`config.mk`:
```
export PLATFORM = asap7
export DESIGN_NAME = load_store_unit
export DESIGN_NICKNAME = d
export VERILOG_FILES = /design/src/rtl/lsu_pkg.sv /design/src/rtl/load_extend.sv /design/src/rtl/load_store_unit.sv
export SDC_FILE = /design/constraint.sdc
export NUM_CORES = 1
export LEC_CHECK = 0
export ABC_AREA = 1
export BUFFER_PORTS_ARGS = -buffer_cell BUFx2_ASAP7_75t_R
export CAP_MARGIN = 20
export CORE_MARGIN = 1.2
export CORE_UTILIZATION = 58
export CORNER = TC
export CTS_BUF_LIST = BUFx4_ASAP7_75t_R BUFx8_ASAP7_75t_R
export DETAILED_ROUTE_END_ITERATION = 10
export PLACE_DENSITY = 0.95
export SYNTH_ARGS = -nofsm -noshare
export SYNTH_HDL_FRONTEND = slang
export SYNTH_SLANG_ARGS = --single-unit
```
`constraint.sdc`:
```
# times in ps, capacitances in fF
create_clock -name clk -period 690 [get_ports clk]
set_clock_uncertainty 15 [all_clocks]
set_input_delay 34.5 -clock clk [delete_from_list [all_inputs] [get_ports clk]]
set_output_delay 34.5 -clock clk [all_outputs]
set_load 0.5 [all_outputs]
```
`src/rtl/lsu_pkg.sv`:
```
// Shared encodings for the load/store unit: access ops, memory command codes, FSM states.
package lsu_pkg;

   typedef enum logic [2:0] {
      OP_LB  = 3'b000,
      OP_LBU = 3'b001,
      OP_LW  = 3'b010,
      OP_SB  = 3'b100,
      OP_SW  = 3'b110
   } op_e;

   localparam logic [1:0] MEM_IDLE = 2'b00;
   localparam logic [1:0] MEM_BYTE = 2'b01;
   localparam logic [1:0] MEM_WORD = 2'b11;

   typedef enum logic [1:0] {
      IDLE    = 2'b00,
      ISSUE   = 2'b01,
      CAPTURE = 2'b10,
      RESP    = 2'b11
   } state_e;

endpackage

```
`src/rtl/load_extend.sv`:
```
// Shapes raw memory read data into a load result: word pass-through, byte sign/zero extension.
module load_extend
   import lsu_pkg::*;
(
   input  logic [2:0]  op,
   input  logic [31:0] word,
   output logic [31:0] data_c
);

   always_comb begin
      data_c = '0;
      case (op)
         OP_LB:   data_c = {{24{word[7]}}, word[7:0]};
         OP_LBU:  data_c = {24'b0, word[7:0]};
         OP_LW:   data_c = word;
         default: data_c = '0;
      endcase
   end

endmodule

```
`src/rtl/load_store_unit.sv`:
```
// Single-outstanding load/store unit: checks each request, issues one memory cycle,
// captures load data and holds the response until the pipeline takes it.
module load_store_unit
   import lsu_pkg::*;
#(
   parameter int unsigned MEM_BYTES = 64
) (
   input  logic        clk,
   input  logic        rst_n,
   input  logic        req_valid,
   output logic        req_ready,
   input  logic [2:0]  req_op,
   input  logic [31:0] req_addr,
   input  logic [31:0] req_wdata,
   output logic        resp_valid,
   input  logic        resp_ready,
   output logic [31:0] resp_data,
   output logic        resp_err,
   output logic [1:0]  mem_read,
   output logic [1:0]  mem_write,
   output logic [31:0] mem_address,
   output logic [31:0] mem_word_in,
   input  logic [31:0] mem_word_out
);

   localparam logic [31:0] WORD_MAX = 32'(MEM_BYTES - 4);
   localparam logic [31:0] BYTE_MAX = 32'(MEM_BYTES - 1);

   state_e      state_q, state_d;
   logic [2:0]  op_q, op_d;
   logic        req_ready_d, resp_valid_d, resp_err_d;
   logic [31:0] resp_data_d, mem_address_d, mem_word_in_d;
   logic [1:0]  mem_read_d, mem_write_d;
   logic [31:0] load_data_c;
   logic        is_load_c, is_store_c, is_word_c, legal_c;

   load_extend u_load_extend (
      .op     (op_q),
      .word   (mem_word_out),
      .data_c (load_data_c)
   );

   // Request decode and legality (alignment, range, defined op)
   always_comb begin
      is_load_c  = 1'b0;
      is_store_c = 1'b0;
      is_word_c  = 1'b0;
      case (req_op)
         OP_LB, OP_LBU: is_load_c = 1'b1;
         OP_LW: begin
            is_load_c = 1'b1;
            is_word_c = 1'b1;
         end
         OP_SB: is_store_c = 1'b1;
         OP_SW: begin
            is_store_c = 1'b1;
            is_word_c  = 1'b1;
         end
         default: ;
      endcase
      if (is_word_c)
         legal_c = (req_addr[1:0] == 2'b00) && (req_addr <= WORD_MAX);
      else
         legal_c = (is_load_c || is_store_c) && (req_addr <= BYTE_MAX);
   end

   // Next state and next registered outputs; memory commands are one-cycle pulses
   always_comb begin
      state_d       = state_q;
      op_d          = op_q;
      resp_valid_d  = resp_valid;
      resp_data_d   = resp_data;
      resp_err_d    = resp_err;
      mem_address_d = mem_address;
      mem_word_in_d = mem_word_in;
      mem_read_d    = MEM_IDLE;
      mem_write_d   = MEM_IDLE;

      case (state_q)
         IDLE: begin
            if (req_valid) begin
               op_d = req_op;
               if (legal_c) begin
                  mem_address_d = req_addr;
                  if (is_store_c) begin
                     mem_word_in_d = is_word_c ? req_wdata : {24'b0, req_wdata[7:0]};
                     mem_write_d   = is_word_c ? MEM_WORD : MEM_BYTE;
                  end else begin
                     mem_read_d = is_word_c ? MEM_WORD : MEM_BYTE;
                  end
                  state_d = ISSUE;
               end else begin
                  resp_valid_d = 1'b1;
                  resp_err_d   = 1'b1;
                  resp_data_d  = '0;
                  state_d      = RESP;
               end
            end
         end
         ISSUE: begin
            if (op_q == OP_SB || op_q == OP_SW) begin
               resp_valid_d = 1'b1;
               resp_err_d   = 1'b0;
               resp_data_d  = '0;
               state_d      = RESP;
            end else begin
               state_d = CAPTURE;
            end
         end
         CAPTURE: begin
            resp_valid_d = 1'b1;
            resp_err_d   = 1'b0;
            resp_data_d  = load_data_c;
            state_d      = RESP;
         end
         RESP: begin
            if (resp_ready) begin
               resp_valid_d = 1'b0;
               resp_err_d   = 1'b0;
               resp_data_d  = '0;
               state_d      = IDLE;
            end
         end
         default: state_d = IDLE;
      endcase

      req_ready_d = (state_d == IDLE);
   end

   always_ff @(posedge clk or negedge rst_n) begin
      if (!rst_n) begin
         state_q     <= IDLE;
         op_q        <= OP_LB;
         req_ready   <= 1'b1;
         resp_valid  <= 1'b0;
         resp_data   <= '0;
         resp_err    <= 1'b0;
         mem_read    <= MEM_IDLE;
         mem_write   <= MEM_IDLE;
         mem_address <= '0;
         mem_word_in <= '0;
      end else begin
         state_q     <= state_d;
         op_q        <= op_d;
         req_ready   <= req_ready_d;
         resp_valid  <= resp_valid_d;
         resp_data   <= resp_data_d;
         resp_err    <= resp_err_d;
         mem_read    <= mem_read_d;
         mem_write   <= mem_write_d;
         mem_address <= mem_address_d;
         mem_word_in <= mem_word_in_d;
      end
   end

endmodule

```
`asap7_excerpts/config.mk`:
```
# From asap7/config.mk (excerpt)
# A value set with ?= is a default, which the design's own settings replace.
export DONT_USE_CELLS          = *x1p*_ASAP7* *xp*_ASAP7*
export DONT_USE_CELLS          += SDF* ICG*
export PLACE_DENSITY ?= 0.60
export MIN_ROUTING_LAYER       ?= M2
export MIN_CLK_ROUTING_LAYER   ?= M4
export MAX_ROUTING_LAYER       ?= M7
```
`asap7_excerpts/tech.lef`:
```
# From asap7/lef/asap7_tech_1x_201209.lef (excerpt)
LAYER M1
  TYPE ROUTING ;
  DIRECTION VERTICAL ;
  PITCH 0.036 ;
  WIDTH 0.018 ;
END M1
LAYER M2
  TYPE ROUTING ;
  DIRECTION HORIZONTAL ;
  WIDTH 0.018 ;
  PITCH 0.045 0.036 ;
END M2
LAYER M3
  TYPE ROUTING ;
  DIRECTION VERTICAL ;
  PITCH 0.036 ;
  WIDTH 0.018 ;
END M3
LAYER M4
  TYPE ROUTING ;
  DIRECTION HORIZONTAL ;
  PITCH 0.048 ;
  WIDTH 0.024 ;
END M4
LAYER M5
  TYPE ROUTING ;
  DIRECTION VERTICAL ;
  PITCH 0.048 ;
  WIDTH 0.024 ;
END M5
LAYER M6
  TYPE ROUTING ;
  DIRECTION HORIZONTAL ;
  PITCH 0.064 ;
  WIDTH 0.032 ;
END M6
LAYER M7
  TYPE ROUTING ;
  DIRECTION VERTICAL ;
  PITCH 0.064 ;
  WIDTH 0.032 ;
  TYPE ROUTING ;
  DIRECTION VERTICAL ;
END M7
# From asap7/lef/asap7sc7p5t_28_R_1x_220121a.lef (excerpt)
SITE asap7sc7p5t
  CLASS CORE ;
  SIZE 0.054 BY 0.270 ;
END asap7sc7p5t
```
`asap7_excerpts/setRC.tcl`:
```
# From asap7/setRC.tcl (excerpt)
# Resistance in kohm and capacitance in fF, per um of wire. Final timing uses extracted values instead.
set_layer_rc -layer M2 -resistance 4.62311E-02 -capacitance 1.84542E-01
set_layer_rc -layer M3 -resistance 3.63251E-02 -capacitance 1.53955E-01
set_layer_rc -layer M4 -resistance 2.03083E-02 -capacitance 1.89434E-01
set_layer_rc -layer M5 -resistance 1.93005E-02 -capacitance 1.71593E-01
set_layer_rc -layer M6 -resistance 1.18619E-02 -capacitance 1.76146E-01
set_layer_rc -layer M7 -resistance 1.25311E-02 -capacitance 1.47030E-01
set_wire_rc -signal -resistance 3.23151E-02 -capacitance 1.73323E-01
set_wire_rc -clock -resistance 5.13971E-02 -capacitance 1.44549E-01
```
`asap7_excerpts/cells.lib`:
```
/* Excerpt of the cell library that the flow read, with its values unchanged. It holds, for a
   selection of cell families, the type with the most instances after synthesis (run 1). Some cells
   of the worst setup path after layout (run 1) are included. Delay tables are given for some arcs
   of that path, cut to the rows and columns near its slews and loads. The other tables are samples,
   cut to their first index points. Units and nominal conditions, the same in each file, are given
   once. Everything else is left out. */
/* asap7/lib/NLDM/asap7sc7p5t_INVBUF_RVT_TT_nldm_220122.lib.gz */
library (asap7sc7p5t_INVBUF_RVT_TT_nldm_211120) {
  delay_model : table_lookup;
  capacitive_load_unit (1,ff);
  leakage_power_unit : "1pW";
  time_unit : "1ps";
  voltage_unit : "1V";
  input_threshold_pct_fall : 50;
  input_threshold_pct_rise : 50;
  nom_temperature : 25;
  nom_voltage : 0.7;
  output_threshold_pct_fall : 50;
  output_threshold_pct_rise : 50;
  slew_lower_threshold_pct_fall : 10;
  slew_lower_threshold_pct_rise : 10;
  slew_upper_threshold_pct_fall : 90;
  slew_upper_threshold_pct_rise : 90;
  operating_conditions (PVT_0P7V_25C) {
    process : 1;
    temperature : 25;
    voltage : 0.7;
  }
  lu_table_template (delay_template_7x7_x1) {
    variable_1 : input_net_transition;
    variable_2 : total_output_net_capacitance;
  }
  cell (BUFx10_ASAP7_75t_R) {
    area : 0.20412;
    pin (Y) {
      direction : output;
      function : "A";
      timing () {
        related_pin : "A";
        timing_sense : positive_unate;
        timing_type : combinational;
        cell_rise (delay_template_7x7_x1) {
          index_1 ("160, 320");
          index_2 ("23.04, 46.08, 92.16");
          values ( \
            "61.2113, 71.3263, 90.4453", \
            "77.3301, 87.8187, 106.78" \
          );
        }
      }
    }
    pin (A) {
      direction : input;
      capacitance : 1.20694;
    }
  }
  cell (INVx1_ASAP7_75t_R) {
    area : 0.04374;
    leakage_power () {
      value : 51.1588;
    }
    pin (Y) {
      direction : output;
      function : "!A";
      timing () {
        related_pin : "A";
        timing_sense : negative_unate;
        timing_type : combinational;
        cell_fall (delay_template_7x7_x1) {
          index_1 ("80, 160");
          index_2 ("1.44, 2.88, 5.76");
          values ( \
            "23.7179, 33.1966, 47.1425", \
            "31.2389, 44.3655, 63.7283" \
          );
        }
      }
    }
    pin (A) {
      direction : input;
      capacitance : 0.619928;
    }
  }
}
/* asap7/lib/NLDM/asap7sc7p5t_SEQ_RVT_TT_nldm_220123.lib */
library (asap7sc7p5t_SEQ_RVT_TT_nldm_220123) {
  power_lut_template (passive_power_template_7x1) {
    variable_1 : input_transition_time;
  }
  cell (DFFASRHQNx1_ASAP7_75t_R) {
    area : 0.37908;
    leakage_power () {
      value : 288.555;
    }
    pin (QN) {
      direction : output;
      function : "IQN";
    }
    pin (CLK) {
      direction : input;
      capacitance : 0.462899;
      internal_power () {
        when : "(!D * !RESETN * !SETN * !QN)";
        rise_power (passive_power_template_7x1) {
          index_1 ("5, 10");
          values ( \
            "0.267014, 0.264108" \
          );
        }
      }
    }
    pin (D) {
      direction : input;
      capacitance : 0.561679;
    }
    pin (RESETN) {
      direction : input;
      capacitance : 0.73979;
    }
    pin (SETN) {
      direction : input;
      capacitance : 1.07945;
    }
    ff (IQN,IQNN) {
      clear : "!SETN";
      clocked_on : "CLK";
      next_state : "!D";
      preset : "!RESETN";
    }
  }
}
/* asap7/lib/NLDM/asap7sc7p5t_SIMPLE_RVT_TT_nldm_211120.lib.gz */
library (asap7sc7p5t_SIMPLE_RVT_TT_nldm_211120) {
  lu_table_template (delay_template_7x7_x1) {
    variable_1 : input_net_transition;
    variable_2 : total_output_net_capacitance;
  }
  cell (NAND2x1_ASAP7_75t_R) {
    area : 0.08748;
    leakage_power () {
      value : 91.2355;
    }
    pin (Y) {
      direction : output;
      function : "(!A) + (!B)";
      timing () {
        related_pin : "B";
        timing_sense : negative_unate;
        timing_type : combinational;
        cell_rise (delay_template_7x7_x1) {
          index_1 ("20, 40");
          index_2 ("0.72, 1.44, 2.88");
          values ( \
            "13.3084, 16.7799, 22.6515", \
            "17.7759, 22.5123, 29.8862" \
          );
        }
      }
    }
    pin (A) {
      direction : input;
      capacitance : 0.990183;
    }
    pin (B) {
      direction : input;
      capacitance : 0.990331;
    }
  }
  cell (NOR3x2_ASAP7_75t_R) {
    area : 0.2916;
    pin (Y) {
      direction : output;
      function : "(!A * !B * !C)";
      timing () {
        related_pin : "B";
        timing_sense : negative_unate;
        timing_type : combinational;
        cell_rise (delay_template_7x7_x1) {
          index_1 ("40, 80");
          index_2 ("11.52, 23.04, 46.08");
          values ( \
            "41.0278, 63.8665, 109.261", \
            "49.8038, 74.2212, 119.838" \
          );
        }
      }
    }
    pin (A) {
      direction : input;
      capacitance : 2.66285;
    }
    pin (B) {
      direction : input;
      capacitance : 2.60414;
    }
    pin (C) {
      direction : input;
      capacitance : 2.40228;
    }
  }
}
```
* Yosys cells after proc, flatten, opt, wreduce, memory -nomap -nowiden
Cells that the tools add are included.
** Cells by class
- Equality and inequality tests :: 15
- Magnitude comparators :: 2
- Muxes and demuxes :: 32
- Reduce and logical (&&, ||, !) cells :: 16
** Operators by type and width (count)
- $mux W32 :: 5
- $pmux W32 S4 :: 1
- $pmux W32 S3 :: 1
- $le A32 B6 Y1 const B :: 2
- $mux W2 :: 12
- $eq A3 B3 Y1 const B :: 4
- $mux W1 :: 10
- $ne A2 B2 Y1 const B :: 4
- $pmux W1 S4 :: 2
- $pmux W2 S4 :: 1
- $reduce_and A4 Y1 :: 2
- $eq A3 B1 Y1 const B :: 2
- $eq A3 B2 Y1 const B :: 2
- $logic_not A2 Y1 :: 3
- $logic_not A3 Y1 :: 2
- $eq A2 B2 Y1 const B :: 2
- $reduce_or A2 Y1 :: 2
- $reduce_and A3 Y1 :: 1
- $reduce_or A3 Y1 :: 1
- $eq A2 B1 Y1 const B :: 1
- $logic_and A1 B1 Y1 :: 2
- $logic_or A1 B1 Y1 :: 2
- $reduce_and A2 Y1 :: 1
** Word-level totals
- Bits in registers :: 108
- Logic and storage cells :: 75
- Output and inout port bits :: 103
- Input bits :: 103

* Depth between registers and ports, before layout
Gate-level depths: netlist (run 1).
- Depth in word-level cells :: 10
- Gate-level depth with buffers :: 10
- Gate-level depth less buffers :: 8

* Cells and area by module
From an unflattened synthesis (run 1), not the netlist that was laid out.
** Unflattened totals
- Cell total of the unflattened synthesis :: 644
- Area, all modules :: 88.646 um^2
** Modules (own cells, without submodules)
- load_store_unit :: area an instance 82.567 um^2, cells an instance 578, seq. area each 40.941 um^2, times used 1
- load_extend :: area an instance 6.080 um^2, cells an instance 66, seq. area each 0.000 um^2, times used 1

* Least setup slack after synthesis (run 1)
Ideal clock, no wire load.
- Path kind :: register -> register
- From :: register state_q[1]
- To :: register mem_word_in[23]
- Period minus slack after synthesis :: 259.3 ps
- Required time :: 652.4 ps
- Library setup time :: 22.6 ps
- Buffers on the path :: 2
- Data arrival time :: 221.7 ps
- Cell stages (with the launch flop) :: 7
- Path slack :: 430.7 ps
- Path through :: DFFASRHQNx1 AND3x1 BUFx2 NAND3x2 BUFx6f OAI21x1 NAND2x1
** Between the ends
- Cells in the longest elaborated chain, start to end :: 2
** Ends and longest elaborated chain
- start, declared :: line load_store_unit.sv:29 : state_e state_q, state_d;
- start signal, assigned :: line load_store_unit.sv:143 : state_q <= state_d;
- $logic_not A2 Y1 :: line load_store_unit.sv:79 : case (state_q)
- $reduce_and A4 Y1 (no source line)
- end signal, assigned :: line load_store_unit.sv:152 : mem_word_in <= mem_word_in_d;
- end, declared :: line load_store_unit.sv:22 : output logic [31:0] mem_word_in,
No other way between the ends.
A chain may end at the register's enable or synchronous reset.

* Final worst setup path (run 1)
- From :: register state_q[1]
- To :: register mem_word_in[0]
Same word-level chain as after synthesis.

* Use of the excerpt's cells after synthesis (run 1)
** Instances and area
- INVx1 :: count 116, total area 5.074 um^2
- DFFASRHQNx1 :: count 108, total area 40.941 um^2
- NAND2x1 :: count 76, total area 6.648 um^2
- NOR3x2 :: count 1, total area 0.292 um^2
- types not in the excerpt (17) :: count 264, total area 28.227 um^2
- total :: count 565, total area 81.181 um^2

* Cell delays on the worst setup path of the routed design (run 1)
Loads are pin plus wire capacitance. Wire resistance can move a delay away from a plain table lookup.
** Start of the path
- Path kind :: register -> register
- Launch clock arrival :: 67.8 ps
** Arcs
- DFFASRHQNx1 :: arc CLK -> QN, edge in and out rise -> rise, wire delay to the input 0.0 ps, input slew 31.5 ps, fanout 5, output load 3.52 fF, arc delay 76.3 ps, arrival at the output 144.1 ps
- AND3x1 :: arc B -> Y, edge in and out rise -> rise, wire delay to the input 0.2 ps, input slew 45.6 ps, fanout 11, output load 11.07 fF, arc delay 73.4 ps, arrival at the output 217.7 ps
- INVx1 :: arc A -> Y, edge in and out rise -> fall, wire delay to the input 2.4 ps, input slew 106.8 ps, fanout 2, output load 3.30 fF, arc delay 39.1 ps, arrival at the output 259.2 ps
- NOR3x2 :: arc B -> Y, edge in and out fall -> rise, wire delay to the input 0.3 ps, input slew 46.6 ps, fanout 38, output load 43.55 fF, arc delay 101.6 ps, arrival at the output 361.2 ps
- BUFx10 :: arc A -> Y, edge in and out rise -> rise, wire delay to the input 10.3 ps, input slew 213.4 ps, fanout 34, output load 48.24 fF, arc delay 70.5 ps, arrival at the output 442.0 ps
- NAND3x1 :: arc A -> Y, edge in and out rise -> fall, wire delay to the input 16.4 ps, input slew 77.6 ps, fanout 1, output load 1.28 fF, arc delay 19.5 ps, arrival at the output 477.9 ps
- NAND2x1 :: arc B -> Y, edge in and out fall -> rise, wire delay to the input 0.1 ps, input slew 25.6 ps, fanout 1, output load 1.14 fF, arc delay 16.7 ps, arrival at the output 494.7 ps
** At the end point
- Data arrival time :: 494.9 ps
- Required time :: 723.8 ps
- Path slack :: 229.0 ps

==> results of run 1 <==
-- power by group --
part,internal [mW],total (mW),switching [mW]
Sequential,0.177,0.201,0.0239
Combinational,0.0790,0.187,0.108
Clock,0.0360,0.101,0.0645
-- cell type report --
class / instances / share of cell area [%]
flip-flops and latches: 108 / 37.0
multi-input cells: 307 / 29.0
repair buffers: 317 / 21.0
inverters: 117 / 4.65
tie cells: 108 / 4.27
well taps: 86 / 2.26
clock buffers: 11 / 1.08
clock inverters: 5 / 0.672
-- flip-flops by register name (all words and copies together), names as in the netlist --
name         cells
op_q             3
mem_word_in     32
state_q          2
mem_address     32
resp_data       32
resp_valid       1
mem_read         2
mem_write        2
resp_err         1
req_ready        1
-- per-stage QoR --
| stage | power [mW] | utilization (%) |
|---|---|---|
| after floorplan | 0.334 | - |
| after global placement | 0.377 | 73.8 |
| after detailed placement | 0.380 | 73.8 |
| after CTS | 0.486 | 80.8 |
| after global routing | 0.506 | 81.0 |
| final | 0.489 | 81.0 |
-- cells by family after synthesis --
logic type / after synthesis
other cells: 1
buf+inv: 149
simple gates: 198
compound gates: 109
flops: 108
-- final timing paths --
check	start	to	slack, ps	cells after the start
worst max-delay path	state_q[1]	mem_word_in[0]	229	6
min in group asynchronous	rst_n	resp_data[17]	9	3
worst min-delay path	req_addr[3]	mem_address[3]	2	5
worst max register to register	state_q[1]	mem_word_in[0]	229	6
max in group asynchronous	rst_n	mem_word_in[11]	490	4
worst min register to register	resp_data[8]	resp_data[8]	39	1
-- worst max-delay path, cell delays in order, from the launching register on --
cell and delay, ps:
DFFASRHQNx1 76, AND3x1 73, INVx1 39, NOR3x2 102, BUFx10 71, NAND3x1 19, NAND2x1 17
-- routing by layer --
metal	track usage (%)	vias up
M1	-	2422
M2	24.9	3402
M3	25.4	626
M4	4.81	116
M5	4.43	0
M6	0	0
M7	0	-
-- cell usage in the layout (no fill, tap or decap), types with 4 or more instances in the layout --
cell type and n:
AND3x1 30, AO21x1 31, AOI21x1 4, BUFx2 312, BUFx3 4, BUFx4 10, DFFASRHQNx1 108, INVx1 115
NAND2x1 76, NAND3x1 32, NOR2x1 50, OAI21x1 73, TIEHIx1 108
==> metrics.csv, run 1 <==
stage,metric,value,unit
clocking,cts_buffer_depth,2,
yosys,synthSimpleGateAreaFrac,25.1,%
worst_setup_path,arrival,495,ps
yosys,synth_comb_area_leader,simple AND/OR/NAND/NOR gates,
clocking,insertion_delay,68,ps
yosys,synth_area,81.2,um^2
power,ir_drop,2.35,mV
global_route,grt_pass1_wl,3.12,mm
placed_design,gp_congestion,0.540,
detailed_routing,drc,0,
placed_design,pre_cts_slack,248,ps
finish,fill_cells,563,
power,p_leak,82.5,nW
worst_setup_path,crit_type,register to register,
sta,max_freq,2.17,GHz
finish,final_design_area_no_fill,111,um^2
detailed_routing,drt_iter0_markers,151,
clocking,cts_buffers,9,
floorplanning,die_area,202,um^2
yosys,synth.area.top_cells,"DFFASRHQNx1, OAI21x1, NAND2x1, NAND3x1, INVx1",
yosys,yosysTopAreaCell,DFFASRHQNx1,
sta,hold_viol,0,
yosys,synth_compound_area_share,14.5,%
yosys,synthAdderAreaFrac,0,%
finish,final-seq-area,40.9,um^2
floorplanning,core.rowCount,43,
yosys,netlist_instances,565,
detailed_routing,vias_per_cell,6.20,
sta,tns,0,ps
detailed_routing,wl_per_cell,1.88,um
sta,finalWorstSetupSlack,229,ps
sta,setup_viol,0,
clocking,htree_levels,3,
floorplanning,dieHeight,14.2,um
finish,multi_input_area,32.2,um^2
yosys,synth_seq_cells,108,
floorplanning,start_util,59.4,%
flow_run,cap_violations,0,
sta,rsz0062_at_grt,false,
placed_design,portBuffers,205,
finish,num_antenna_cells,0,
clocking,cts_setup_buffers,0,
detailed_routing,wl_m4,318,um
detailed_routing,wl_m3,1.00,mm
floorplanning,core,137,um^2
power,pwr_density_cell,4410,mW/mm^2
sta,fin_crit_sh,66.8,%
floorplanning,ios,206,
yosys,ys_top_cells_by_count,"INVx1, DFFASRHQNx1, NAND2x1",
sta,min_period,461,ps
detailed_routing,num_vias,6566,
placed_design,hpwl,1.32,mm
yosys,synthArstFlopShare,100,%
detailed_routing,wl_m2,559,um
clocking,path_clk_slew,32,ps
global_route,grt-ovfl-total,0,
yosys,ys_seq_area_share,50.4,%
sta,slew_headroom,20.1,%
floorplanning,die_w,14.2,um
finish,final_nets,1071,
clocking,cts_root_buf,BUFx4,
finish,drive_gt1_share,35.4,%
finish,fin_cells,1059,
placed_design,dp_cells,935,
run_status,status,finished clean,
global_route,grt.total_usage,12.1,%
global_route,grt_max_degree,69,
worst_setup_path,cp-end-kind,register,
clocking,cts_tree,done,
yosys,yosysMostFrequentCell,INVx1,
clocking,cts_resized,0,
clocking,ctsHoldBuffers,104,
detailed_routing,ant_nets,0,
detailed_routing,wl,1.99,mm
detailed_routing,highest_layer,M5,
hold_path,hold_class,input port to register,
sta,hold_slack,1.94,ps
yosys,yosys.cell_types.count,21,
yosys,ys_warn_count,1,
clocking,clock_sinks,108,
finish,syn2layout_area_growth,36.4,%
worst_setup_path,path_max_fanout,38,
sta,worst_slew_pin_slew,256,ps
yosys,syn_avg_cell_area,0.144,um^2
global_route,grt_pass1_vias,6375,
yosys,synth_top_area_share,50.4,%
yosys,synth_xor_xnor_area_share,0,%
sta,drv_slew,0,
detailed_routing,first_pass_iters,4,
placed_design,dpl_cell_area,101,um^2
worst_setup_path,cp_data_required_time,724,ps
worst_setup_path,cp-start-kind,register,
yosys,synth_ff_type,DFFASRHQNx1,
Power figures use the tool's default switching activity.
==> inputs of run 2 (changes only) <==
--- a/config.mk
+++ b/config.mk
@@ -5,15 +5,15 @@
 export SDC_FILE = /design/constraint.sdc
 export NUM_CORES = 1
 export LEC_CHECK = 0
-export ABC_AREA = 1
+export ABC_AREA = 0
 export BUFFER_PORTS_ARGS = -buffer_cell BUFx2_ASAP7_75t_R
 export CAP_MARGIN = 20
 export CORE_MARGIN = 1.2
-export CORE_UTILIZATION = 58
+export CORE_UTILIZATION = 52
 export CORNER = TC
 export CTS_BUF_LIST = BUFx4_ASAP7_75t_R BUFx8_ASAP7_75t_R
 export DETAILED_ROUTE_END_ITERATION = 10
-export PLACE_DENSITY = 0.95
+export PLACE_DENSITY = 0.91
 export SYNTH_ARGS = -nofsm -noshare
 export SYNTH_HDL_FRONTEND = slang
 export SYNTH_SLANG_ARGS = --single-unit
==> constraint.sdc (replaced) <==
# times in ps, capacitances in fF
create_clock -name clk -period 470 [get_ports clk]
set_clock_uncertainty 15 [all_clocks]
set_input_delay 23.5 -clock clk [delete_from_list [all_inputs] [get_ports clk]]
set_output_delay 23.5 -clock clk [all_outputs]
set_load 0.5 [all_outputs]
==> run 2 against run 1 <==
Net effect:
- via count is 0.49% lower
- non-clock buffer count is 63 higher
- total power is 32% higher
- utilization fell by 3.0 points
- largest power group unchanged
==> metrics.csv, run 2 <==
stage,metric,value,unit,change
power,p_sw_share,38.8,%,-1.4 points
detailed_routing,first_pass_iters,4,,unchanged
sta,slew_headroom,30.5,%,+10 points
yosys,synth.area.top_cells,"DFFASRHQNx1, INVx1, AO21x1, OAI21x1, NAND2x1",,
floorplanning,die_w,14.2,um,-0.36%
worst_setup_path,crit_type,register to register,,
detailed_routing,wl_per_cell,2.01,um,+6.7%
sta,min_period,358,ps,-103 ps
detailed_routing,drc,0,,unchanged
placed_design,gp_congestion,0.574,,+6.3%
finish,drive_gt1_share,45.4,%,+10 points
detailed_routing,wl,2.12,mm,+6.2%
flow_run,cap_violations,0,,unchanged
global_route,grt.total_usage,12.8,%,+0.70 points
finish,multi_input_area,23.5,um^2,-27%
worst_setup_path,cp-start-kind,register,,
yosys,syn_avg_cell_area,0.147,um^2,+2.3%
placed_design,pre_cts_slack,105,ps,-143 ps
yosys,yosys.cell_types.count,27,,+29%
power,p_total,647,uW,+32%
sta,fin_crit_sh,76.2,%,+9.3 points
detailed_routing,vias_per_cell,6.20,,about the same
worst_setup_path,path_max_fanout,24,,-37%
sta,worst_slew_pin_slew,222,ps,-33.3 ps
detailed_routing,ant_nets,0,,unchanged
clocking,cts_setup_buffers,0,,unchanged
floorplanning,dieHeight,14.2,um,-0.36%
clocking,insertion_delay,67,ps,about the same
finish,num_antenna_cells,0,,unchanged
global_route,grt_pass1_vias,6348,,-0.42%
finish,final_nets,1066,,-0.47%
clocking,clock_sinks,108,,unchanged
floorplanning,ios,206,,unchanged
global_route,grt_max_degree,61,,-12%
power,pwr-share-seq,43.8,%,+2.6 points
clocking,cts_buffers,9,,unchanged
power,p_clk_share,20.5,%,about the same
clocking,cts_tree,done,,
sta,max_freq,2.79,GHz,+29%
placed_design,dpl_cell_area,91.8,um^2,-9.0%
detailed_routing,num_vias,6534,,-0.49%
global_route,grt_pass1_wl,3.22,mm,+3.2%
finish,mostFrequentLayoutCells,"BUFx2, INVx1, DFFASRHQNx1, TIEHIx1, AO21x1",,
power,p_leak,85.2,nW,+3.3%
clocking,path_clk_slew,29,ps,-3 ps
global_route,grt-ovfl-total,0,,unchanged
sta,rsz0062_at_grt,false,,
finish,syn2layout_area_growth,47.0,%,
yosys,synth_seq_cells,108,,unchanged
worst_setup_path,arrival,392,ps,-103 ps
floorplanning,core,136,um^2,-0.46%
sta,tns,0,ps,unchanged
yosys,ys_warn_count,1,,unchanged
yosys,synthArstFlopShare,100,%,unchanged
power,ir_drop,2.54,mV,+8.2%
yosys,synth_ff_type,DFFASRHQNx1,,
power,internal_power,396,uW,+36%
placed_design,dp_cells,866,,-7.4%
detailed_routing,drt_iter0_markers,108,,-28%
worst_setup_path,cp_data_required_time,504,ps,-220 ps
yosys,yosysMostFrequentCell,INVx1,,
clocking,htree_levels,3,,unchanged
power,pwr_density_cell,6100,mW/mm^2,+38%
placed_design,portBuffers,205,,unchanged
sta,hold_viol,0,,unchanged
worst_setup_path,cp-end-kind,register,,
finish,mostFrequentLayoutCell,BUFx2,,
finish,final-seq-area,40.9,um^2,unchanged
placed_design,hpwl,1.30,mm,-2.1%
clocking,cts_buffer_depth,2,,unchanged
floorplanning,core.rowCount,43,,unchanged
sta,setup_viol,0,,unchanged
yosys,yosysTopAreaCell,DFFASRHQNx1,,
power,pwr-share-comb,35.6,%,-2.7 points
power,power.switching,251,uW,+28%
floorplanning,die_area,201,um^2,-0.72%
finish,fin_cells,1054,,-0.47%
finish,final_design_area_no_fill,106,um^2,-4.2%
clocking,cts_root_buf,BUFx4,,
run_status,status,finished clean,,
hold_path,hold_class,input port to register,,
yosys,ys_seq_area_share,56.7,%,+6.3 points
sta,drv_slew,0,,unchanged
yosys,synth_area,72.2,um^2,-11%
finish,fill_cells,536,,-4.8%
sta,finalWorstSetupSlack,112,ps,-117 ps
finish,top_regs,"mem_address: 32 flops, mem_word_in: 32 flops, resp_data: 32 flops",,
floorplanning,start_util,53.0,%,-6.4 points
yosys,netlist_instances,491,,-13%
yosys,ys_top_cells_by_count,"INVx1, DFFASRHQNx1, AO21x1",,
yosys,synth_top_area_share,56.7,%,+6.3 points
## run 2: changes by cell type after synthesis, moves of 9 or more
cell	change
OAI21x1	-39
NAND2x1	-32
AO21x2	+9
OA21x2	+14
AO21x1	+18
AND2x2	+10
NAND3x1	-30
NOR2x1	-21
## run 2: worst max-delay path, cell delays in order (launching register included)
cell and delay (ps):
DFFASRHQNx1 89, AND3x1 64, AND3x1 36, AND5x2 76, AND3x1 37, AO21x1 18
## run 2: what timing repair did
| item | CTS | global route |
|---|---|---|
| hold endpoints to repair | 127 | 1 |
| resized for setup | 0 | 0 |
| hold buffers | 171 | 1 |
## run 2: cells by family (layout without fill, tap and decap cells)
logic type	after synthesis	in the layout	share of synthesized area (%)
AOI/OAI and AO/OA	108	108	15.0
buffers and inverters	137	507	10.6
DFF	108	108	56.7
other	1	108	0.0606
and+or+nand+nor	137	137	17.6
## run 2: metrics by stage
stage / hold WS (ps) / utilization [%]
5_1_grt: 0.965 / 78.0
3_5_place_dp: 34.7 / 67.5
6_report: 5.84 / 78.0
4_1_cts: 1.10 / 77.9
2_1_floorplan: -18.2 / -
3_3_place_gp: 32.9 / 67.5
## run 2: power by group through the flow
stage	logic [mW]	clock network, mW	registers, mW
after global placement	0.193	0	0.288
after floorplan	0.176	0	0.280
after detailed placement	0.198	0	0.290
after global routing	0.242	0.142	0.285
after CTS	0.226	0.134	0.283
final	0.231	0.133	0.284
## run 2: final timing paths
kind / cells after the start / end / from / slack (ps)
worst max-delay path: 5 / mem_word_in[12] / state_q[0] / 112
worst min-delay path: 5 / mem_write[0] / req_op[0] / 6
worst max register to register: 5 / mem_word_in[12] / state_q[0] / 112
worst min register to register: 1 / resp_data[7] / resp_data[7] / 40
max in group asynchronous: 6 / mem_word_in[10] / rst_n / 321
min in group asynchronous: 6 / req_ready / rst_n / 16
## run 2: metal layers
layer	share of wire, %	global-route usage, %	wire [um]
M7	0	0	0
M6	0	0	0
M5	3.4	3.27	71
M4	18	5.92	373
M3	50	27.4	1060
M2	29	26.1	610
## run 2: area by class of cell
class	instances	share of cell area (%)
inverter	111	4.58
tie	108	4.45
sequential	108	38.6
clock buffer	10	0.962
clock inverter	6	0.632
tap	86	2.36
multi-input combinational	245	22.2
timing repair buffer	380	26.2
==> inputs of run 3 (changes only) <==
--- a/config.mk
+++ b/config.mk
@@ -9,11 +9,11 @@
 export BUFFER_PORTS_ARGS = -buffer_cell BUFx2_ASAP7_75t_R
 export CAP_MARGIN = 20
 export CORE_MARGIN = 1.2
-export CORE_UTILIZATION = 52
+export CORE_UTILIZATION = 47
 export CORNER = TC
 export CTS_BUF_LIST = BUFx4_ASAP7_75t_R BUFx8_ASAP7_75t_R
 export DETAILED_ROUTE_END_ITERATION = 10
-export PLACE_DENSITY = 0.91
+export PLACE_DENSITY = 0.87
 export SYNTH_ARGS = -nofsm -noshare
 export SYNTH_HDL_FRONTEND = slang
 export SYNTH_SLANG_ARGS = --single-unit
==> constraint.sdc (replaced) <==
# times in ps, capacitances in fF
create_clock -name clk -period 303 [get_ports clk]
set_clock_uncertainty 15 [all_clocks]
set_input_delay 15.15 -clock clk [delete_from_list [all_inputs] [get_ports clk]]
set_output_delay 15.15 -clock clk [all_outputs]
set_load 0.5 [all_outputs]
==> run 3 against run 2 <==
Net effect:
- count of clock-buffer cells in the layout fell by 1
- register-to-register slack got worse by 110 ps
- utilization shrank 1.8 points
- critical path depth increased by 2
- via count rose by 4.7%
- largest power group unchanged
- fmax increased by 19%
- critical endpoint is now mem_word_in[5]
- combinational power is 86% higher
- die area is 8.8% higher
- total power increased by 68%
==> metrics.csv, run 3 (synthesis gave the netlist of run 2 again) <==
stage,metric,value,unit,change
run_status,status,finished clean,,
power,pwr-share-seq,40.0,%,-3.8 points
power,internal_power,666,uW,+68%
placed_design,portBuffers,205,,unchanged
detailed_routing,wl_per_cell,1.92,um,-4.4%
worst_setup_path,crit_type,register to register,,
global_route,grt_max_degree,39,,-36%
clocking,insertion_delay,68,ps,about the same
finish,syn2layout_area_growth,58.0,%,
placed_design,pre_cts_slack,6.79,ps,-98.3 ps
sta,worst_slew_pin_slew,173,ps,-49.3 ps
global_route,grt.total_usage,11.2,%,-1.6 points
detailed_routing,first_pass_iters,6,,+2
worst_setup_path,reg2reg_slack,2,ps,-111 ps
finish,num_antenna_cells,0,,unchanged
worst_setup_path,rr_endpoint,mem_word_in[5],,
sta,finalWorstSetupSlack,1.55,ps,-111 ps
finish,fill_cells,628,,+17%
global_route,grt_pass1_wl,3.09,mm,-4.2%
detailed_routing,ant_nets,0,,unchanged
power,power.switching,419,uW,+67%
floorplanning,ios,206,,unchanged
sta,drv_slew,0,,unchanged
clocking,cts_buffer_depth,2,,unchanged
floorplanning,die_w,14.8,um,+4.3%
detailed_routing,drt_iter0_markers,150,,+39%
sta,fin_crit_sh,99.5,%,+23 points
clocking,cts_tree,done,,
global_route,grt-ovfl-total,0,,unchanged
sta,max_freq,3.32,GHz,+19%
finish,mostFrequentLayoutCell,BUFx2,,
floorplanning,core,150,um^2,+10%
clocking,htree_levels,3,,unchanged
sta,slew_headroom,45.9,%,+15 points
clocking,cts_buffers,9,,unchanged
finish,final-seq-area,40.9,um^2,unchanged
finish,mostFrequentLayoutCells,"BUFx2, INVx1, DFFASRHQNx1, TIEHIx1, AO21x1",,
sta,hold_viol,0,,unchanged
clocking,clock_sinks,108,,unchanged
placed_design,dp_cells,887,,+2.4%
worst_setup_path,arrival,338,ps,-54 ps
worst_setup_path,worst-r2r-cell-count,7,,+2
power,p_sw_share,38.6,%,-0.18 points
detailed_routing,vias_per_cell,5.95,,-4.1%
power,ir_drop,4.11,mV,+62%
placed_design,hpwl,1.31,mm,+0.89%
finish,top_regs,"mem_address: 32 flops, mem_word_in: 32 flops, resp_data: 32 flops",,
floorplanning,start_util,48.2,%,-4.8 points
finish,drive_gt1_share,50.1,%,+4.7 points
worst_setup_path,startpoint,state_q[1],,
worst_setup_path,crit_path_top_delay_cell,DFFASRHQNx1,,
global_route,grt_pass1_vias,6163,,-2.9%
power,p_clk_share,20.5,%,about the same
sta,rsz0062_at_grt,true,,
finish,multi_input_area,23.5,um^2,unchanged
clocking,cts_root_buf,BUFx4,,
floorplanning,dieHeight,14.8,um,+4.3%
flow_run,cap_violations,0,,unchanged
power,p_leak,98.7,nW,+16%
worst_setup_path,path_max_fanout,6,,-75%
worst_setup_path,worstPathCellList,"NAND3x1, OR3x1, OR5x1, BUFx6f, NAND2x1, OA21x2, BUFx2",,
worst_setup_path,critPathMaxStageDelay,72,ps,-17 ps
worst_setup_path,cp-start-kind,register,,
sta,setup_viol,0,,unchanged
sta,hold_slack,3.08,ps,-2.77 ps
power,pwr_density_cell,9520,mW/mm^2,+56%
detailed_routing,wl,2.21,mm,+4.3%
clocking,path_clk_slew,33,ps,+4 ps
worst_setup_path,cp_data_required_time,340,ps,-164 ps
worst_setup_path,crit_end,mem_word_in[5],,
finish,fin_cells,1150,,+9.1%
floorplanning,core.rowCount,45,,+4.7%
power,pwr-share-comb,39.6,%,+4.0 points
detailed_routing,drc,0,,unchanged
finish,finalCoreUtilization,76.2,%,-1.8 points
floorplanning,die_area,219,um^2,+8.8%
sta,min_period,301,ps,-56.5 ps
detailed_routing,num_vias,6838,,+4.7%
worst_setup_path,cp-end-kind,register,,
worst_setup_path,reg2reg_from,state_q[1],,
hold_path,hold_class,input port to register,,
placed_design,gp_congestion,0.559,,-2.5%
finish,final_nets,1158,,+8.6%
run 3: cell types whose count changed in the layout (fill, tap and decap cells not counted), moves of 2 or more:
cell / change
BUFx2: +73
BUFx6f: +10
BUFx3: +7
BUFx4f: +2
INVx2: -2
INVx5: +2
INVx6: +2
run 3: worst max-delay path: cells and delay by family, from the launching register on:
family | cells | cell delay (ps)
and+or+nand+nor | 4 | 125
DFF | 1 | 72
buffers and inverters | 2 | 47
AOI/OAI and AO/OA | 1 | 24
run 3: worst min-delay path by stage:
stage / cells past startpoint / slack, ps / end / from
3_3_place_gp: 1 / 21 / resp_data[10] / rst_n
2_1_floorplan: 0 / -27 / req_ready / rst_n
5_1_grt: 5 / 0.5 / mem_write[1] / req_op[1]
4_1_cts: 4 / -37 / resp_data[18] / mem_word_out[18]
6_report: 5 / 3 / mem_write[1] / req_op[1]
3_5_place_dp: 1 / 21 / resp_data[10] / rst_n
run 3: repair_timing:
item,CTS,global route
setup buffers,0,1
gates resized for setup,0,3
setup endpoints to repair,0,18
hold buffers,182,61
endpoints found under the hold margin,119,26
run 3: area by class of cell:
class	count	share of cell area [%]
tap	90	2.30
clock buffer	9	0.806
timing repair buffer	472	31.1
inverter	111	4.26
sequential	108	35.9
clock inverter	7	0.831
multi-input combinational	245	20.6
tie	108	4.14
run 3: layer usage:
layer	vias to the layer above	track usage (%)	wire length [um]
M6	0	0	0
M3	686	22.3	1100
M1	2528	-	-
M2	3535	23.6	654
M7	-	0	0
M5	0	2.90	78
M4	89	6.28	371
run 3: power by group through the flow:
stage / Clock, mW / Sequential [mW] / Combinational (mW)
after floorplan: 0 / 0.434 / 0.272
final: 0.222 / 0.434 / 0.429
after global placement: 0 / 0.443 / 0.343
after detailed placement: 0 / 0.444 / 0.347
after CTS: 0.224 / 0.433 / 0.404
after global routing: 0.233 / 0.437 / 0.451
run 3: per-stage QoR:
stage / cell area (um^2) / setup TNS (ps) / power [mW]
floorplan: 76.8 / -12.1 / 0.706
global placement: 94.0 / 0 / 0.786
detailed placement: 94.0 / 0 / 0.791
CTS: 109 / 0 / 1.06
global route: 114 / -5.55 / 1.12
finish: 114 / 0 / 1.09
